## config.mk

```make
export PLATFORM = asap7
export DESIGN_NAME = stream_inst_dispatch
export DESIGN_NICKNAME = d
export VERILOG_FILES = /design/src/rtl/stream_inst_dispatch.sv
export SDC_FILE = /design/constraint.sdc
export NUM_CORES = 1
export LEC_CHECK = 0
export ABC_AREA = 1
export BUFFER_PORTS_ARGS = -buffer_cell BUFx4_ASAP7_75t_R
export CORE_ASPECT_RATIO = 0.5
export CORE_MARGIN = 3
export CORE_UTILIZATION = 53
export CORNER = TC
export CTS_CLUSTER_DIAMETER = 5
export DETAILED_ROUTE_END_ITERATION = 10
export PLACE_DENSITY = 0.86
export REMOVE_ABC_BUFFERS = 1
export SYNTH_ARGS = -nofsm -noshare
export SYNTH_HDL_FRONTEND = slang
export SYNTH_SLANG_ARGS = --single-unit
```

## constraint.sdc

```tcl
# times in ps, capacitances in fF
create_clock -name clk -period 295 [get_ports clk]
set_input_delay 0 -clock clk [delete_from_list [all_inputs] [get_ports clk]]
set_output_delay 0 -clock clk [all_outputs]
set_load 5 [all_outputs]
```

## src/rtl/stream_inst_dispatch.sv

```systemverilog
// stream_inst_dispatch
//
// Clocked consumer behind the five-way stream-instruction mutex merge. Each
// rising edge of the merged drive captures the source index and instruction
// word into a small FIFO. The FIFO head is issued to the datapath over
// valid/ready, and a one-cycle free pulse returns credit to the merge.
//
// Optional feature (build macro STREAM_DISPATCH_CNT_EN): five saturating
// per-source issue counters exported on o_cnt.
//
// Ports:
//   clk, rst        clock, asynchronous active-high reset
//   i_drive         merged drive (asynchronous), synchronized internally
//   i_src, i_inst   source index and instruction word for the active drive
//   o_free          one-cycle credit pulse back to the merge
//   o_valid, o_src, o_inst, i_ready   issue handshake (head of FIFO)
//   o_full, o_empty FIFO status
//   o_err           sticky: overflow, illegal source, or owed-free violation
//   o_cnt           per-source issue counts (STREAM_DISPATCH_CNT_EN only)

module stream_inst_dispatch #(
    parameter int INST_W = 32,
    parameter int DEPTH  = 4,
    parameter int CNT_W  = 16
) (
    input  logic              clk,
    input  logic              rst,
    input  logic              i_drive,
    input  logic [2:0]        i_src,
    input  logic [INST_W-1:0] i_inst,
    output logic              o_free,
    output logic              o_valid,
    output logic [2:0]        o_src,
    output logic [INST_W-1:0] o_inst,
    input  logic              i_ready,
    output logic              o_full,
    output logic              o_empty,
    output logic              o_err
`ifdef STREAM_DISPATCH_CNT_EN
    ,
    output logic [5*CNT_W-1:0] o_cnt
`endif
);

    localparam int AW = $clog2(DEPTH);

    if (DEPTH < 2 || (DEPTH & (DEPTH - 1)) != 0 || CNT_W < 1) begin : g_param_check
        $error("stream_inst_dispatch: DEPTH must be a power of two >= 2, CNT_W >= 1");
    end

    typedef enum logic [1:0] {StEmpty, StPartial, StFull} state_e;

    state_e            state;
    logic [2:0]        sync_q;          // [0],[1] synchronizer, [2] edge-detect history
    logic [AW:0]       wptr, rptr;
    logic              free_q, free_pend, err_q;
    logic [INST_W-1:0] inst_mem [DEPTH];
    logic [2:0]        src_mem  [DEPTH];

    logic        strobe, pop, ptr_full, accept, will_fill, free_nxt;
    logic        drop, illegal, violation;
    logic [AW:0] count;

    assign strobe   = sync_q[1] & ~sync_q[2];
    assign pop      = o_valid & i_ready;
    assign count    = wptr - rptr;
    assign ptr_full = (wptr[AW] != rptr[AW]) && (wptr[AW-1:0] == rptr[AW-1:0]);

    // A pop in the same cycle frees a slot, so a capture at full is still accepted.
    assign accept    = strobe & (~ptr_full | pop);
    // Capture without pop that makes the FIFO full: the free is owed, not issued.
    assign will_fill = accept & ~pop & (count == (AW + 1)'(DEPTH - 1));
    assign free_nxt  = (accept & ~will_fill) | (pop & free_pend);

    assign drop      = strobe & ptr_full & ~pop;
    assign illegal   = strobe & (i_src > 3'd4);
    assign violation = strobe & free_pend & ~pop;

    always_ff @(posedge clk or posedge rst) begin
        if (rst) begin
            sync_q    <= '0;
            wptr      <= '0;
            rptr      <= '0;
            state     <= StEmpty;
            free_q    <= 1'b0;
            free_pend <= 1'b0;
            err_q     <= 1'b0;
        end else begin
            sync_q <= {sync_q[1:0], i_drive};
            if (accept) wptr <= wptr + 1'b1;
            if (pop)    rptr <= rptr + 1'b1;

            case (state)
                StEmpty:   if (accept) state <= StPartial;
                StPartial: begin
                    if (accept && !pop) begin
                        state <= (count == (AW + 1)'(DEPTH - 1)) ? StFull : StPartial;
                    end else if (pop && !accept) begin
                        state <= (count == (AW + 1)'(1)) ? StEmpty : StPartial;
                    end
                end
                StFull:    if (pop && !accept) state <= StPartial;
                default:   state <= StEmpty;
            endcase

            free_q <= free_nxt;
            if (will_fill)  free_pend <= 1'b1;
            else if (pop)   free_pend <= 1'b0;
            if (drop || illegal || violation) err_q <= 1'b1;
        end
    end

    // Storage needs no reset: entries are only visible while o_valid is high.
    always_ff @(posedge clk) begin
        if (accept) begin
            inst_mem[wptr[AW-1:0]] <= i_inst;
            src_mem[wptr[AW-1:0]]  <= i_src;
        end
    end

    assign o_free  = free_q;
    assign o_err   = err_q;
    assign o_empty = (state == StEmpty);
    assign o_full  = (state == StFull);
    assign o_valid = ~o_empty;
    assign o_src   = src_mem[rptr[AW-1:0]];
    assign o_inst  = inst_mem[rptr[AW-1:0]];

`ifdef STREAM_DISPATCH_CNT_EN
    logic [CNT_W-1:0] cnt_q [5];

    always_ff @(posedge clk or posedge rst) begin
        if (rst) begin
            for (int k = 0; k < 5; k++) cnt_q[k] <= '0;
        end else if (pop && o_src <= 3'd4) begin
            for (int k = 0; k < 5; k++) begin
                if (o_src == 3'(k) && cnt_q[k] != '1) cnt_q[k] <= cnt_q[k] + 1'b1;
            end
        end
    end

    for (genvar k = 0; k < 5; k++) begin : g_cnt_out
        assign o_cnt[k*CNT_W +: CNT_W] = cnt_q[k];
    end
`endif

endmodule
```

Word level (Yosys, flattened, before mapping)
Memory sizes are Yosys's and may differ from the RTL's.
Index checks and enable logic that the tools add are counted.

storage, ports and cells
  register bits = 14
  latch bits = 0
  memory bits (writable) = 140
  ROM bits = 0
  input bits = 39
  output and inout bits = 40
  logic and storage cells = 62
  memories kept = 2

cells by class
  add/sub/neg operators = 3
  multiply operators = 0
  divide/modulo/power cells = 0
  magnitude comparators = 1
  eq/ne operators = 9
  shift operators = 0
  mux-type cells = 11
  bitwise gates (word level) = 19
  reduce and logical (&&, ||, !) cells = 10

memories
  memory    words  width  rd ports  clocked after Yosys merged registers in  write ports  line  RTL
  inst_mem  4      32     1         0                                        1            57    logic [INST_W-1:0] inst_mem [DEPTH];
  src_mem   4      3      1         0                                        1            58    logic [2:0] src_mem [DEPTH];

operators with widths
  kind                                            number
  bitwise AND 1 bit                               12
  two-way mux 2 bit                               5
  adder 3 x 1 -> 3 bit (second input constant)    2
  case mux 2 bit (3 select lines)                 1
  two-way mux 1 bit                               5
  NOT 1 bit                                       5
  != test 2 x 1 -> 1 bit (second input constant)  2
  == test 3 x 1 -> 1 bit (second input constant)  1
  == test 3 x 2 -> 1 bit (second input constant)  1
  > comparator 3 bit (second input constant)      1
  logical AND 1 bit                               3
  != test 3 bit (second input constant)           1
  AND reduction 3 bit                             1
  subtractor 3 bit                                1
  == test 2 x 1 -> 1 bit (second input constant)  1
  == test 2 bit                                   1
  == test 2 bit (second input constant)           1
  zero test 1 bit                                 2
  zero test 2 bit                                 1
  logical OR 1 bit                                2
  OR 1 bit                                        2
  nonzero test 2 bit                              1
  != test 1 bit                                   1

Logic depth before layout (Yosys ltp)
Gate-level depths: netlist (run 1).

  depth in word-level cells = 10
  gate-level depth with buffers = 10
  gate-level depth less buffers = 9

Worst setup path after synthesis (run 1)
No wires, ideal clock.

  path type = register to register
  from = register wptr[1]
  to = memory inst_mem[2][0]
  library setup time = 21.2 ps
  arrival = 287.4 ps
  required time = 273.8 ps
  setup slack = -13.6 ps
  stages on the path, launching flop included = 10
  path buffers = 3
  period minus slack after synthesis = 308.6 ps
  cell sequence = DFFASRHQNx1 > BUFx6f > XOR2x2 > NOR2x1 > AOI21x1 > AND3x1 > BUFx6f > BUFx6f > NAND2x1 > OAI21x1

between the ends
  word-level cells in the longest chain between the ends = 7

RTL lines
  what                                     line  RTL
  start, declared                          55    logic [AW:0] wptr, rptr;
  start signal, assigned                   90    if (accept) wptr <= wptr + 1'b1;
  == test 2 bit                            67    assign ptr_full = (wptr[AW] != rptr[AW]) && (wptr[AW-1:0] == rptr[AW-1:0]);
  logical AND 1 bit                        67
  NOT 1 bit                                70    assign accept = strobe & (~ptr_full | pop);
  OR 1 bit                                 70
  bitwise AND 1 bit                        70
  two-way mux 1 bit                        115   if (accept) begin
  two-way mux 1 bit (not written as such)  116   inst_mem[wptr[AW-1:0]] <= i_inst;
  end, declared                            57

Parallel ways exist; a longest one is shown, timed or not.

Final worst setup path (run 1)
  from = register rptr[0]
  to = memory inst_mem[2][10]

between the ends
  word-level cells in the longest chain between the ends = 7

RTL lines
  what                                     line  RTL
  start, declared                          55
  start signal, assigned                   91    if (pop) rptr <= rptr + 1'b1;
  == test 2 bit                            67
  logical AND 1 bit                        67
  NOT 1 bit                                70
  OR 1 bit                                 70
  bitwise AND 1 bit                        70
  two-way mux 1 bit                        115
  two-way mux 1 bit (not written as such)  116

No other way between the ends.

==> flow_metrics.tcl, run 1 <==
set metrics [dict create \
    timing.final.crit_period_ps 330 \
    yosys_warnings 1 \
    ir_drop_uv 9930 \
    nets 1051 \
    seqCellArea_sq_um 46.1 \
    synthCells 736 \
    required_ps 364 \
    ant_nets 0 \
    synth_async_sr_flop_share 0.0909 \
    wl_m3_um 1710 \
    relSlewSlack 0.763 \
    synthDistinctLibCells 26 \
    wl_m2_um 954 \
    clkTransAtPathRegs_ps 17 \
    critical_path_buf_inv_count 3 \
    drcViolationCount 0 \
    leakagePower_nw 139 \
    yosysSeqAreaShare 0.454 \
    core_sq_um 185 \
    clock_latency_ps 85 \
    grtUsageTotal 0.0770 \
    start_util 0.551 \
    startpoint_type "flip-flop" \
    dr_wl_m4_um 467 \
    worstPathCellList "BUFx3 > XOR2x2 > NOR2x1 > AOI21x1 > AND3x4 > BUFx6f > BUFx12f > NAND2x1 > OAI21x1" \
    p_sw_w 0.00174 \
    vias_per_cell 7.87 \
    ctsHtreeMaxLevel 4 \
    detail_route.wl_per_cell_um 3.05 \
    grt_overflow 0 \
    layout_commonest_cell "AO21x1" \
    critPathMaxFanout 7 \
    slowest_delay_ps 71 \
    slew_violations 0 \
    stdcell_area_sq_um 142 \
    drt_iter0_markers 195 \
    worstSetupPathType "reg -> reg" \
    fp.dieW_um 25.6 \
    final.setup.tns_ps -3895 \
    cp_slowest_cell "DFFASRHQNx1" \
    placedCellCount 875 \
    violations "negative setup slack" \
    power_switching_share 0.393 \
    cts_tree "built" \
    clock_skew_ps 5.46 \
    ioPinCount 79 \
    p_seq_frac 0.325 \
    ys_top_cells_by_area "DFFHQNx1 40%, AO21x1 15%, OAI21x1 13%" \
    die_h_um 15.8 \
    timing.final.crit_share 1.12 \
    cts_buffers 17 \
    multi_input_area_sq_um 52.5 \
    cellPowerDensity_mw_per_mm2 31200 \
    rsz0062_at_grt "yes" \
    crit_arrival_ps 399 \
    clock-root-buffer "BUFx4" \
    setup_viol 180 \
    drive_above_1_share 0.393 \
    status "finished, violations left" \
    final_cell_mix "176 x AO21x1, 140 x DFFHQNx1, 133 x BUFx2, 111 x OAI21x1, 102 x NAND2x1" \
    place_ws_ps 2.26 \
    placed_area_sq_um 111 \
    netlist_area_sq_um 102 \
    tightest_slew_ps 75.8 \
    first_pass_iters 4 \
    grt_pass1_wl_um 3980 \
    synth-seq-cells 154 \
    fmax_mhz 3030 \
    cts_sinks 154 \
    fillers 495 \
    portBuffers 78 \
    grt_pass1_vias 7381 \
    cap_viol_max_count 0 \
    cts_buffer_depth 2 \
    hold_class "in -> reg" \
    grt_max_degree 39 \
    dr_total_vias 8608 \
    stdcell_count 1094 \
    synth_top_area_share 0.401 \
    insertedDiodeCount 0 \
    pwr-share-clk 0.144 \
    area_growth_pct 39.8 \
    die_area_sq_um 404 \
    routed_wl_um 3340 \
    fp-row-count 35 \
    synth_ff_type "DFFHQNx1" \
    end_kind "flip-flop" \
    yosysTopAreaCell "DFFHQNx1" \
    cpLargestDelayFamily "simple AND/OR/NAND/NOR gates" \
    final-hold-violation-count 0 \
    setup_ws_ps -34.5 \
    place_congestion 0.527 \
    total_power_w 0.00443 \
    synth_area_per_cell_sq_um 0.138 \
    dpl.hpwl_um 1390 \
    power_frac_comb 0.531 \
    p_int_w 0.00269 \
]
-- path summary, 6_finish.rpt --
kind	from	endpoint	slack [ps]	depth (start not counted)
max	rptr[0]	inst_mem[2][10]	-35	9
min	i_inst[2]	inst_mem[3][2]	4	5
max reg2reg	rptr[0]	inst_mem[2][10]	-35	9
min reg2reg	src_mem[2][2]	src_mem[2][2]	52	1
max in group asynchronous	rst	rptr[1]	245	7
min in group asynchronous	rst	state[1]	20	7
-- synthesized netlist by cell type (all sizes together) (4+ instances only) --
master / number
AO21: 176
NAND2: 147
DFFHQN: 140
OAI21: 111
BUF: 53
NOR2: 45
INV: 18
DFFASRHQN: 14
XOR2: 7
XNOR2: 6
AOI21: 5
AND2: 4
-- registers in the layout, summed over array words and instances, names as in the netlist --
register,count
o_free,1
state,2
src_mem,12
inst_mem,128
sync_q,3
wptr,3
free_pend,1
rptr,3
o_err,1
-- cell families after synthesis --
logic type,after synthesis,share of synthesized area
compound gates,294,0.286
xor+xnor,13,0.0205
fa+ha+maj,1,0.00201
buf+inv,71,0.0595
flops,154,0.454
other cells,1,0.000430
simple gates,202,0.178
-- tightest hold or removal path, cell delays in order --
cell and delay [ps]:
BUFx2 15, BUFx2 17, BUFx4 24, BUFx2 24, AO21x1 23
-- cell type report --
cell class | count | share of cell area
Clock buffer | 20 | 0.0304
Multi-Input combinational cell | 510 | 0.370
Tie cell | 14 | 0.00431
Clock inverter | 12 | 0.0172
Sequential cell | 154 | 0.325
Inverter | 18 | 0.00656
Tap cell | 70 | 0.0144
Timing Repair Buffer | 296 | 0.233
-- timing repair --
| action | CTS | global route |
|---|---|---|
| setup buffers | 15 | 20 |
| endpoints found under the setup margin | 42 | 177 |
| endpoints found under the hold margin | 159 | 27 |
| hold buffers | 117 | 15 |
| cloned | 9 | 14 |
| gates resized for setup | 132 | 105 |
| pin swaps | 14 | 26 |
-- power by group through the flow --
stage | logic, W | clock network [W] | registers (W)
floorplan | 0.00133 | 0 | 0.00147
global placement | 0.00179 | 0 | 0.00142
detailed placement | 0.00182 | 0 | 0.00143
CTS | 0.00214 | 0.000622 | 0.00141
global route | 0.00241 | 0.000651 | 0.00145
finish | 0.00235 | 0.000638 | 0.00144
-- metal layers --
metal / part of all wire / vias to the layer above / GRT usage
M1: - / 2981 / -
M2: 0.29 / 4614 / 0.151
M3: 0.51 / 857 / 0.171
M4: 0.14 / 156 / 0.0201
M5: 0.060 / 0 / 0.0285
M6: 0 / 0 / 0
M7: 0 / - / 0
-- through the flow --
step,utilization,hold slack (ps)
detailed placement,0.600,13.2
CTS,0.719,0.922
finish,0.770,4.08
floorplan,-,-10.4
global placement,0.600,13.5
global route,0.770,1.68
(Power assumes the default switching activity.)
==> run 2: changes to the inputs <==
--- a/config.mk
+++ b/config.mk
@@ -12,8 +12,9 @@
 export CORE_UTILIZATION = 53
 export CORNER = TC
 export CTS_CLUSTER_DIAMETER = 5
+export CTS_CLUSTER_SIZE = 14
 export DETAILED_ROUTE_END_ITERATION = 10
-export PLACE_DENSITY = 0.86
+export PLACE_DENSITY_LB_ADDON = 0.05
 export REMOVE_ABC_BUFFERS = 1
 export SYNTH_ARGS = -nofsm -noshare
 export SYNTH_HDL_FRONTEND = slang
==> flow_metrics.tcl, run 2 (synthesis gave the netlist of run 1 again) <==
set metrics [dict create \
    status "finished, violations left" \
    violations "negative setup slack" \
    leakagePower_nw 154 \
    first_pass_iters 4 \
    layout_commonest_cell "AO21x1" \
    grt_pass1_wl_um 3500 \
    relSlewSlack 0.806 \
    detail_route.wl_per_cell_um 2.37 \
    timing.final.crit_share 1.09 \
    critical_path_buf_inv_count 3 \
    stdcell_area_sq_um 149 \
    area_growth_pct 46.8 \
    tightest_slew_ps 62.2 \
    required_ps 295 \
    setup_viol 114 \
    end_kind "primary output" \
    routed_wl_um 2650 \
    grtUsageTotal 0.0670 \
    slew_violations 0 \
    fillers 759 \
    start_util 0.551 \
    drcViolationCount 0 \
    worstPathCellList "BUFx6f > BUFx10 > AO21x1 > AO21x1 > NAND2x1 > BUFx6f" \
    core_sq_um 185 \
    cts_sinks 154 \
    crit_arrival_ps 320 \
    hold_ws_ps 2.29 \
    fp.dieW_um 25.6 \
    insertedDiodeCount 0 \
    drive_above_1_share 0.437 \
    timing.final.crit_period_ps 320 \
    ant_nets 0 \
    largest_reg_flops 128 \
    setup_ws_ps -25.1 \
    cp_slowest_cell "DFFASRHQNx1" \
    portBuffers 78 \
    grt_max_degree 28 \
    fp-row-count 35 \
    ctsHtreeMaxLevel 4 \
    total_power_w 0.00447 \
    placed_area_sq_um 113 \
    grt_pass1_vias 7011 \
    rsz0062_at_grt "yes" \
    dr_total_vias 8006 \
    clock_latency_ps 86 \
    vias_per_cell 7.14 \
    ioPinCount 79 \
    cap_viol_max_count 0 \
    final_util 0.808 \
    drt_iter0_markers 101 \
    stdcell_count 1121 \
    grt_overflow 0 \
    placedCellCount 895 \
    dpl.hpwl_um 1380 \
    cellPowerDensity_mw_per_mm2 29900 \
    clkTransAtPathRegs_ps 17 \
    fmax_mhz 3120 \
    cts_tree "built" \
    worstSetupPathType "reg -> out" \
    final_cell_mix "176 x AO21x1, 140 x DFFHQNx1, 137 x BUFx2, 111 x OAI21x1, 96 x NAND2x1" \
    cts_buffer_depth 2 \
    critPathMaxFanout 23 \
    ir_drop_uv 8350 \
    die_h_um 15.8 \
    startpoint_type "flip-flop" \
    slowest_delay_ps 65 \
    hold_class "in -> reg" \
    cpLargestDelayFamily "buffers and inverters" \
    clock_skew_ps 5.80 \
    cts_buffers 17 \
    clock-root-buffer "BUFx4" \
    nets 1078 \
    final-hold-violation-count 0 \
    die_area_sq_um 404 \
    place_congestion 0.532 \
]
## run 2: what timing repair did
action | in CTS | in global routing
endpoints found under the hold margin | 160 | 6
hold buffers | 133 | 5
endpoints found under the setup margin | 35 | 162
pin swaps | 16 | 27
setup buffers | 5 | 23
gates cloned | 7 | 21
gates resized for setup | 105 | 196
## run 2: worst min-delay path, delay by kind of cell
kind            cells  cell delay [ps]
buf+inv             4               79
compound gates      1               22
## run 2: per-stage QoR
stage	setup WS [ps]	setup TNS [ps]
after global placement	8.29	0
after global routing	-33.1	-2419
after CTS	-13.8	-330
after floorplan	-427	-59383
after detailed placement	2.81	0
final	-25.1	-1004
## run 2: worst paths after layout
path	start	end	slack, ps	cells after the start
max in group asynchronous	rst	rptr[2]	250	7
min in group asynchronous	rst	sync_q[2]	16	7
worst max register to register	rptr[0]	wptr[2]	-13	9
worst min-delay path	i_inst[17]	inst_mem[3][17]	2	5
worst max-delay path	rptr[1]	o_inst[22]	-25	6
worst min register to register	sync_q[0]	sync_q[1]	47	1
## run 2: layout make-up
class / instances / area [sq um] / share of cell area
Multi-Input combinational cell: 512 / 54.6 / 0.366
Inverter: 18 / 1.01 / 0.00674
Clock inverter: 10 / 1.69 / 0.0113
Sequential cell: 154 / 46.1 / 0.309
Tie cell: 14 / 0.612 / 0.00410
Timing Repair Buffer: 321 / 38.1 / 0.255
Tap cell: 70 / 2.04 / 0.0137
Clock buffer: 22 / 5.09 / 0.0341
## run 2: report_power, final
part           internal, W  total (W)  switching, W
logic              0.00124    0.00237       0.00113
clock network     0.000388   0.000665      0.000277
registers          0.00118    0.00143      0.000247
## run 2: layer usage
layer	vias up	part of all wire	wire length (um)	GRT usage
M7	-	0	0	0
M6	0	0	0	0
M5	0	0.038	102	0.0231
M4	82	0.11	294	0.0251
M3	507	0.47	1250	0.127
M2	4380	0.38	1010	0.151
M1	3037	-	-	-
